[src/rtl/fc_layer_link.sv]
// Link between two fc_layer stages: takes layer N's post-activation stream,
// applies optional ReLU plus signed saturation, buffers it in a skid FIFO and
// writes it into layer N+1's input buffer, then pulses that layer's start.
module fc_layer_link #(
  parameter int unsigned layer_size    = 784,
  parameter int unsigned in_width      = 8,
  parameter int unsigned datatype_size = 8,
  parameter int unsigned fifo_depth    = 4,
  parameter bit          relu_en       = 1'b1
) (
  input  logic                          clk,
  input  logic                          rst,
  input  logic                          i_func_valid,
  input  logic [in_width-1:0]           i_func_data,
  output logic                          o_next_busy,
  output logic                          o_ibuf_we,
  output logic [datatype_size-1:0]      o_ibuf_wr_data,
  output logic [$clog2(layer_size)-1:0] o_ibuf_addr,
  output logic                          o_start,
  input  logic                          i_busy,
  output logic                          o_overflow
);

  localparam int unsigned addr_w = $clog2(layer_size);
  localparam int unsigned ptr_w  = $clog2(fifo_depth);
  localparam int unsigned cnt_w  = ptr_w + 1;

  typedef enum logic [1:0] {StFill, StStart, StAck} state_e;

  state_e                   state_q, state_d;
  logic [datatype_size-1:0] fifo_mem [fifo_depth];
  logic [ptr_w-1:0]         wr_ptr_q, rd_ptr_q;
  logic [cnt_w-1:0]         count_q, count_d;
  logic [addr_w-1:0]        counter_q;

  logic                       fifo_empty, fifo_full, push, pop, last_word;
  logic signed [in_width-1:0] relu_val;
  logic [datatype_size-1:0]   conv_val;

  // ReLU on the raw upstream word
  always_comb begin
    relu_val = i_func_data;
    if (relu_en && i_func_data[in_width-1]) relu_val = '0;
  end

  if (in_width > datatype_size) begin : g_sat
    localparam logic signed [in_width-1:0] sat_max =
      signed'(in_width'((1 << (datatype_size - 1)) - 1));
    // Bitwise inverse of 0..0111 is 1..1000, i.e. the most negative output value
    localparam logic signed [in_width-1:0] sat_min = ~sat_max;

    // Signed clamp into the narrower ibuf word
    always_comb begin
      if (relu_val > sat_max)      conv_val = sat_max[datatype_size-1:0];
      else if (relu_val < sat_min) conv_val = sat_min[datatype_size-1:0];
      else                         conv_val = relu_val[datatype_size-1:0];
    end
  end else begin : g_ext
    // Sign-extend into an equal or wider ibuf word
    always_comb conv_val = datatype_size'(relu_val);
  end

  // FIFO flags, handshake decode and FSM next state
  always_comb begin
    fifo_empty = (count_q == '0);
    fifo_full  = (count_q == cnt_w'(fifo_depth));
    pop        = (state_q == StFill) && !fifo_empty && !i_busy;
    // A push into a full FIFO still lands when a pop frees a slot this cycle
    push       = i_func_valid && (!fifo_full || pop);
    last_word  = (counter_q == addr_w'(layer_size - 1));
    count_d    = count_q + cnt_w'(push) - cnt_w'(pop);

    state_d = state_q;
    case (state_q)
      StFill:  if (pop && last_word) state_d = StStart;
      StStart: state_d = StAck;
      StAck:   if (i_busy) state_d = StFill;
      default: state_d = StFill;
    endcase
  end

  // FIFO storage; pointers reset elsewhere, so contents need no reset
  always_ff @(posedge clk) begin
    if (!rst && push) fifo_mem[wr_ptr_q] <= conv_val;
  end

  // FSM, FIFO pointers and all registered outputs
  always_ff @(posedge clk) begin
    if (rst) begin
      state_q        <= StFill;
      count_q        <= '0;
      wr_ptr_q       <= '0;
      rd_ptr_q       <= '0;
      counter_q      <= '0;
      o_ibuf_we      <= 1'b0;
      o_ibuf_wr_data <= '0;
      o_ibuf_addr    <= '0;
      o_start        <= 1'b0;
      o_overflow     <= 1'b0;
      o_next_busy    <= 1'b1;
    end else begin
      state_q     <= state_d;
      count_q     <= count_d;
      // Throttle one slot early so the word already in flight still fits
      o_next_busy <= (count_d >= cnt_w'(fifo_depth - 1)) || (state_d != StFill);
      o_ibuf_we   <= pop;
      o_start     <= (state_q == StStart);
      if (push) wr_ptr_q <= wr_ptr_q + ptr_w'(1);
      if (pop) begin
        rd_ptr_q       <= rd_ptr_q + ptr_w'(1);
        o_ibuf_wr_data <= fifo_mem[rd_ptr_q];
        o_ibuf_addr    <= counter_q;
        counter_q      <= last_word ? '0 : counter_q + addr_w'(1);
      end
      if (i_func_valid && fifo_full && !pop) o_overflow <= 1'b1;
    end
  end

endmodule

[config.mk]
export PLATFORM = ihp-sg13g2
export DESIGN_NAME = fc_layer_link
export DESIGN_NICKNAME = d
export VERILOG_FILES = /design/src/rtl/fc_layer_link.sv
export SDC_FILE = /design/constraint.sdc
export NUM_CORES = 1
export LEC_CHECK = 0
export BUFFER_PORTS_ARGS = -buffer_cell sg13g2_buf_2
export CAP_MARGIN = 20
export CORE_MARGIN = 30
export CORE_UTILIZATION = 59
export CTS_BUF_LIST = sg13g2_buf_2
export DETAILED_ROUTE_END_ITERATION = 6
export PLACE_DENSITY = 0.83
export RECOVER_POWER = 50
export SKIP_CTS_REPAIR_TIMING = 1
export SLEW_MARGIN = 0
export SYNTH_ARGS = -nofsm -noshare
export SYNTH_HDL_FRONTEND = slang
export SYNTH_SLANG_ARGS = --single-unit
[constraint.sdc]
create_clock -name clk -period 1.41 [get_ports clk]
set_input_delay 0.141 -clock clk [delete_from_list [all_inputs] [get_ports clk]]
set_output_delay 0.141 -clock clk [all_outputs]
set_load 0.1 [all_outputs]
==> results_dict.tcl, run 1 <==
set metrics [dict create \
    insertion_delay_ns 0.32 \
    io_pins 34 \
    grt_pass1_vias 2324 \
    synth_seq_cells 68 \
    clock_path_buffers 2 \
    synthMuxAreaShare_pct 13.7 \
    fmax_mhz 761 \
    grt_usage_pct 5.10 \
    yosysSeqAreaShare_pct 57.4 \
    hold_violations 0 \
    via_count 2278 \
    synth.distinct_cells 31 \
    syn_to_final_growth_pct 16.1 \
    die_width_um 159 \
    die_y_um 159 \
    synth_comb_area_leader "simple AND/OR/NAND/NOR gates" \
    ir_worst_vdd_mv 5.65 \
    antenna_left 0 \
    hold_class "in -> reg" \
    cp.arrival_ns 1.52 \
    drv_slew 0 \
    grt_antenna_before_repair 0 \
    power_density_nw_per_um2 588 \
    num_tap_cells 0 \
    via_per_inst 5.48 \
    grt_busiest_layer "Metal2" \
    syn_inst 285 \
    final_util_pct 69.2 \
    violations "fanout limit" \
    drt_iter0_drc 160 \
    critPathLaunchType "flop" \
    die-area_um2 25300 \
    synth_top_area_share_pct 57.4 \
    syn_area_per_cell_um2 20.3 \
    core-area_um2 9720 \
    drive_gt1_share_pct 8.17 \
    routed_wl_um 9330 \
    grt_use_metal2_pct 12.9 \
    yosys.area.top_type "dfrbpq_1" \
    end_kind "flop" \
    finalSetupViolCount 0 \
    cts_sinks 68 \
    synthXorXnorAreaFrac_pct 2.50 \
    drc 0 \
    stdcell_area_um2 6730 \
    p_leak_nw 213 \
    synthTopCellsByArea "dfrbpq_1 57%, mux2_1 9.1%, mux4_1 4.6%" \
    multiInputGateArea_um2 2210 \
    place.gp.congestion 0.500 \
    fill_cells 468 \
    synth_compound_area_share_pct 6.10 \
    finalCritPeriodShare_pct 93.2 \
    h-tree-depth 4 \
    grtUsagemetal3_pct 8.06 \
    fin_crit_ns 1.31 \
    crit_fanout 7 \
    max_slew_margin_pct 82.5 \
    worstMarginPinSlew_ns 0.438 \
    root_buffer "buf_2" \
    seq_area_um2 3330 \
    maxCapViolations 0 \
    first_pass_iters 4 \
    status "complete, but fails checks" \
    wl_per_cell_um 22.4 \
    rows 26 \
    num_antenna_cells 0 \
    cts_tree "built" \
    rsz0062_at_grt "false" \
    dp_hpwl_um 7180 \
    grtUsagemetal4_pct 0 \
    fin_nets 418 \
    clkTransAtPathRegs_ns 0.06 \
    grt_max_degree 17 \
    start_util_pct 59.7 \
    critPathRequiredTime_ns 1.61 \
    whs_ns 0.114 \
    synth_warnings 1 \
    yosys.area_share.simple_pct 16.0 \
    io_buffer_count 32 \
    grt_first_pass_wirelength_um 14700 \
    path_class "reg -> reg" \
    drv_fanout 1 \
    grt-ovfl-total 0 \
    place_area_um2 6520 \
    finalClockSkew_ns 0.00857 \
    numCtsBuffers 17 \
    netlist_area_um2 5800 \
]
[logic make-up (layout without fill, tap and decap cells)]
kind of cell | after synthesis | in the layout
AO/OA/AOI/OAI | 38 | 38
XOR/XNOR | 10 | 10
buffers and inverters | 27 | 91
flip-flops | 68 | 68
multiplexers | 36 | 36
other | 2 | 69
AND/OR/NAND/NOR | 104 | 104
[report_power, final]
part           switching, W  internal (W)
sequential        0.0000612       0.00281
clock              0.000444      0.000259
combinational      0.000207      0.000179
total              0.000712       0.00324
[final timing paths]
| path | startpoint | cells past startpoint | end | slack [ns] |
|---|---|---|---|---|
| worst min-delay path | i_func_data[2] | 3 | fifo_mem[2][2] | 0.11 |
| worst max register to register | count_q[2] | 5 | fifo_mem[0][3] | 0.1 |
| worst min register to register | o_overflow | 2 | o_overflow | 0.30 |
| worst max-delay path | count_q[2] | 5 | fifo_mem[0][3] | 0.1 |
[layout by cell type (no fill, tap or decap), drive strengths merged, types with 2 or more instances in the layout]
master	netlist	final
a21oi	25	25
a22oi	2	2
and2	2	2
and3	2	2
and4	2	2
buf	18	70
dfrbpq	68	68
inv	9	21
mux2	29	29
mux4	7	7
nand2	37	37
nand3	7	7
nand4	6	6
nor2	21	21
nor2b	8	8
nor3	8	8
nor4	3	3
o21ai	10	10
or3	7	7
tiehi	1	68
xnor2	8	8
xor2	2	2
[final cells by class]
cell class	count	share of cell area (%)
Clock buffer	17	2.29
Sequential cell	68	49.5
Timing Repair Buffer	53	6.26
Tie cell	69	7.44
Inverter	9	0.728
Multi-Input combinational cell	188	32.8
Clock inverter	12	0.971
[Yosys cell counts]
master,n
tiehi,1
nor4_1,3
nor3_1,6
buf_2,5
dfrbpq_1,68
and3_1,2
nor3_2,2
and4_1,2
buf_8,1
o21ai_1,10
nand3_1,7
a22oi_1,2
nand2_2,1
inv_1,9
mux4_1,7
nor2b_1,8
tielo,1
a221oi_1,1
a21oi_1,25
buf_1,8
nor2_2,1
xor2_1,2
buf_4,4
and2_1,2
or4_2,1
nand4_1,6
nor2_1,20
mux2_1,29
or3_1,7
nand2_1,36
xnor2_1,8
[metal layers]
metal | up-vias | wire, um
Metal5 | - | 0
Metal4 | 0 | 146
Metal3 | 33 | 4110
Metal2 | 1016 | 5070
Metal1 | 1229 | -
[sequential cells by signal (all words and copies together), names as in the netlist]
signal          count
o_ibuf_addr        10
o_next_busy         1
rd_ptr_q            2
o_start             1
count_q             3
o_ibuf_wr_data      7
fifo_mem           28
o_overflow          1
wr_ptr_q            2
state_q             2
o_ibuf_we           1
counter_q          10
[critical path, stage by stage, from the launching register on]
cell and delay [ns]:
dfrbpq_1 0.27, inv_1 0.12, or4_2 0.29, buf_1 0.11
and4_1 0.23, mux2_1 0.18
[per-stage QoR]
| stage | setup slack [ns] | setup TNS (ns) | instances | power, W |
|---|---|---|---|---|
| after CTS | -0.0805 | -0.703 | 413 | 0.00397 |
| after global routing | 0.0521 | 0 | 416 | 0.00409 |
| after detailed placement | -0.0522 | -0.355 | 384 | 0.00330 |
| after floorplan | 0.301 | 0 | 352 | 0.00322 |
| final | 0.0962 | 0 | 416 | 0.00396 |
| after global placement | -0.0135 | -0.103 | 384 | 0.00329 |
No activity file was read; power rests on OpenSTA's default activity.
==> run 2: changes to the inputs <==
Settings changed: PLACE_DENSITY 0.83 to 0.86.
==> results_dict.tcl, run 2 (synthesis gave the netlist of run 1 again) <==
set metrics [dict create \
    fill_cells 452 \
    finalSetupViolCount 0 \
    die_width_um 159 \
    critPathRequiredTime_ns 1.61 \
    finalCritPeriodShare_pct 94.5 \
    via_per_inst 5.38 \
    hold_class "in -> reg" \
    min_to "fifo_mem[1][6]" \
    seq_area_um2 3330 \
    layout_common_cells "68 x dfrbpq_1, 68 x tiehi, 41 x buf_1" \
    r2r_setup_slack_ns 0.10 \
    critPathSlowestCell "nand4_1" \
    setup_tns_ns 0 \
    clock_path_buffers 2 \
    slowest_delay_ns 0.53 \
    maxCapViolations 0 \
    drv_slew 0 \
    grt-ovfl-total 0 \
    grt_first_pass_wirelength_um 14700 \
    io_pins 34 \
    drc 0 \
    root_buffer "buf_2" \
    wl_per_cell_um 21.8 \
    grt_antenna_before_repair 0 \
    grt_usage_pct 5.05 \
    num_antenna_cells 0 \
    rr_worst_depth 4 \
    core-area_um2 9720 \
    max_slew_margin_pct 77.0 \
    p_leak_nw 216 \
    dp_hpwl_um 6910 \
    syn_to_final_growth_pct 16.3 \
    rows 26 \
    cp_top_family "simple AND/OR/NAND/NOR gates" \
    final_util_pct 69.4 \
    first_pass_iters 4 \
    power_density_nw_per_um2 585 \
    path_class "in -> reg" \
    reg2reg_from "state_q[1]" \
    status "complete, but fails checks" \
    routed_wl_um 9080 \
    cp.arrival_ns 1.53 \
    worst-path-buf-inv 2 \
    start_util_pct 59.7 \
    die_y_um 159 \
    fin_nets 419 \
    numCtsBuffers 17 \
    hp-start "i_func_data[6]" \
    h-tree-depth 4 \
    largest_reg_flops 28 \
    critPathLaunchType "input pin" \
    rsz0062_at_grt "false" \
    drt_iter0_drc 155 \
    cts_sinks 68 \
    num_tap_cells 0 \
    violations "fanout limit" \
    finalClockSkew_ns 0.00923 \
    die-area_um2 25300 \
    fin_crit_ns 1.33 \
    fmax_mhz 750 \
    antenna_left 0 \
    worstMarginPinSlew_ns 0.577 \
    r2r-end "fifo_mem[1][0]" \
    whs_ns 0.115 \
    hold_depth 3 \
    insertion_delay_ns 0.32 \
    drive_gt1_share_pct 8.15 \
    multiInputGateArea_um2 2220 \
    cts_tree "built" \
    ir_worst_vdd_mv 4.13 \
    clkTransAtPathRegs_ns 0.06 \
    grt_pass1_vias 2384 \
    drv_fanout 1 \
    crit_fanout 8 \
    path_cells "dlygate4sd3_1 > buf_2 > nor2_1 > nand4_1 > mux2_1" \
    via_count 2245 \
    hold_violations 0 \
    largest_register "fifo_mem" \
    grt_max_degree 17 \
    place.gp.congestion 0.505 \
    reg_top3 "fifo_mem: 28 flops, counter_q: 10 flops, o_ibuf_addr: 10 flops" \
    io_buffer_count 32 \
    end_kind "flop" \
]
## run 2: area by class of cell
| type | count | share of cell area [%] |
|---|---|---|
| multi-input combinational | 188 | 32.9 |
| sequential | 68 | 49.4 |
| tie | 69 | 7.43 |
| clock inverter | 12 | 0.969 |
| timing repair buffer | 54 | 6.27 |
| inverter | 9 | 0.727 |
| clock buffer | 17 | 2.29 |
## run 2: stage by stage
| stage | worst slack (ns) | cell area, um2 | std cells | total power, W |
|---|---|---|---|---|
| CTS | -0.0143 | 6750 | 414 | 0.00396 |
| detailed placement | -0.0125 | 6530 | 385 | 0.00330 |
| finish | 0.0775 | 6740 | 417 | 0.00395 |
| floorplan | 0.301 | 6290 | 352 | 0.00322 |
| global placement | 0.0190 | 6530 | 385 | 0.00328 |
| global route | 0.0214 | 6740 | 417 | 0.00408 |
## run 2: layer usage
layer,global-route usage (%),wire length [um]
Metal2,12.8,5000
Metal5,0,0
Metal3,7.91,3920
Metal4,0,154
## run 2: power breakdown
part	switching, W	total (W)	internal, W
sequential	0.0000582	0.00286	0.00281
clock	0.000435	0.000694	0.000259
combinational	0.000208	0.000388	0.000181
total	0.000700	0.00395	0.00325
## run 2: worst max-delay path by stage
stage	startpoint	end	slack, ns	depth (start not counted)
global placement	i_busy	fifo_mem[3][2]	0.02	5
CTS	state_q[1]	fifo_mem[2][3]	-0.01	4
global route	state_q[1]	fifo_mem[1][0]	0.02	4
finish	rst	fifo_mem[1][0]	0.08	5
detailed placement	i_busy	fifo_mem[3][1]	-0.01	5
floorplan	state_q[0]	fifo_mem[0][0]	0.30	5
## run 2: worst reg2reg max path, stage delays in order (launching register included)
cell,delay (ns)
dfrbpq_1,0.22
nor3_2,0.11
or4_2,0.15
nand4_1,0.48
mux2_1,0.24
==> run 3: changes to the inputs <==
Settings changed: CORE_UTILIZATION 59 to 50, PLACE_DENSITY 0.86 to 0.75.
==> results_dict.tcl, run 3 (synthesis gave the netlist of run 1 again) <==
set metrics [dict create \
    dp_hpwl_um 7140 \
    hold_class "in -> reg" \
    num_antenna_cells 0 \
    fin_crit_ns 1.20 \
    pre_cts_slack_ns 0.0175 \
    drv_slew 0 \
    clkTransAtPathRegs_ns 0.06 \
    worstMarginPinSlew_ns 0.432 \
    critPathSlowestCell "or3_1" \
    max_slew_margin_pct 82.8 \
    finalSetupViolCount 0 \
    start_util_pct 51.2 \
    p_leak_nw 311 \
    first_pass_iters 4 \
    place.gp.congestion 0.495 \
    grt-ovfl-total 0 \
    drc 0 \
    status "complete, but fails checks" \
    slowest_delay_ns 0.24 \
    clock_path_buffers 2 \
    antenna_left 0 \
    fin_nets 420 \
    end_kind "flop" \
    hold_violations 0 \
    insertion_delay_ns 0.32 \
    path_class "reg -> reg" \
    grt_max_degree 17 \
    numCtsBuffers 17 \
    num_tap_cells 0 \
    cts_tree "built" \
    ir_worst_vdd_mv 3.74 \
    layout_common_cells "68 x dfrbpq_1, 68 x tiehi, 42 x buf_1" \
    die_width_um 168 \
    largest_register "fifo_mem" \
    violations "fanout limit" \
    reg_top3 "fifo_mem: 28 flops, counter_q: 10 flops, o_ibuf_addr: 10 flops" \
    critPathLaunchType "flop" \
    cts_sinks 68 \
    syn_to_final_growth_pct 16.4 \
    setup_ws_ns 0.208 \
    largest_reg_flops 28 \
    die-area_um2 28100 \
    r2r_setup_slack_ns 0.21 \
    drive_gt1_share_pct 8.13 \
    cp-startpoint "state_q[1]" \
    h-tree-depth 4 \
    power_density_nw_per_um2 586 \
    crit_fanout 8 \
    power_w 0.00396 \
    rsz0062_at_grt "false" \
    cp.arrival_ns 1.39 \
    finalCritPeriodShare_pct 85.3 \
    maxCapViolations 0 \
    root_buffer "buf_2" \
    grt_first_pass_wirelength_um 15200 \
    rows 28 \
    cpMostUsedCell "or3_1" \
    via_count 2236 \
    io_pins 34 \
    grt_usage_pct 4.77 \
    path_cells "or3_1 > or3_1 > buf_1 > or3_1 > a21oi_1" \
    io_buffer_count 32 \
    routed_wl_um 9340 \
    finalClockSkew_ns 0.00923 \
    drv_fanout 1 \
    reg2reg_from "state_q[1]" \
    fmax_mhz 832 \
    wl_per_cell_um 22.3 \
    hp-start "i_func_data[4]" \
    die_y_um 168 \
    grt_antenna_before_repair 0 \
    core-area_um2 11300 \
    drt_iter0_drc 106 \
    via_per_inst 5.35 \
    grt_pass1_vias 2374 \
    critPathRequiredTime_ns 1.60 \
]
run 3: changes by cell type in the layout (fill, tap and decap cells not counted), sizes merged:
cell | before | now
buf | 70 | 71
run 3: metrics by stage:
step,cells,area [um2],hold slack [ns],setup TNS [ns],util [%]
after floorplan,352,6290,0.287,0,-
after global placement,385,6530,0.271,-0.198,57.6
after detailed placement,385,6530,0.277,0,57.6
after CTS,414,6750,-0.0383,0,59.6
after global routing,418,6750,0.0691,0,59.6
final,418,6750,0.113,0,59.6
run 3: final timing paths:
path         depth (start not counted)              to
max                                  5    counter_q[6]
min                                  3  fifo_mem[0][4]
max reg2reg                          5    counter_q[6]
min reg2reg                          2      o_overflow
run 3: worst max-delay path: cells and delay by family, from the launching register on:
family	cells	cell delay, ns
AOI/OAI and AO/OA	1	0.07
buffers and inverters	1	0.15
DFF	1	0.22
and+or+nand+nor	3	0.62
run 3: power by group:
group	switching [W]	internal [W]	total [W]
Clock	0.000443	0.000259	0.000702
Combinational	0.000209	0.000181	0.000390
Sequential	0.0000581	0.00281	0.00286
run 3: layout make-up:
class                   count  area, um2
fillers                   601       4580
flip-flops and latches     68       3330
multi-input cells         188       2220
tie cells                  69        501
repair buffers             55        430
clock buffers              17        154
clock inverters            12       65.3
inverters                   9       49.0
run 3: metal layers:
| layer | GRT usage (%) | vias up | routed length, um |
|---|---|---|---|
| Metal1 | - | 1235 | - |
| Metal2 | 12.1 | 978 | 5210 |
| Metal3 | 7.50 | 21 | 4020 |
| Metal4 | 0 | 2 | 102 |
| Metal5 | 0 | - | 4 |
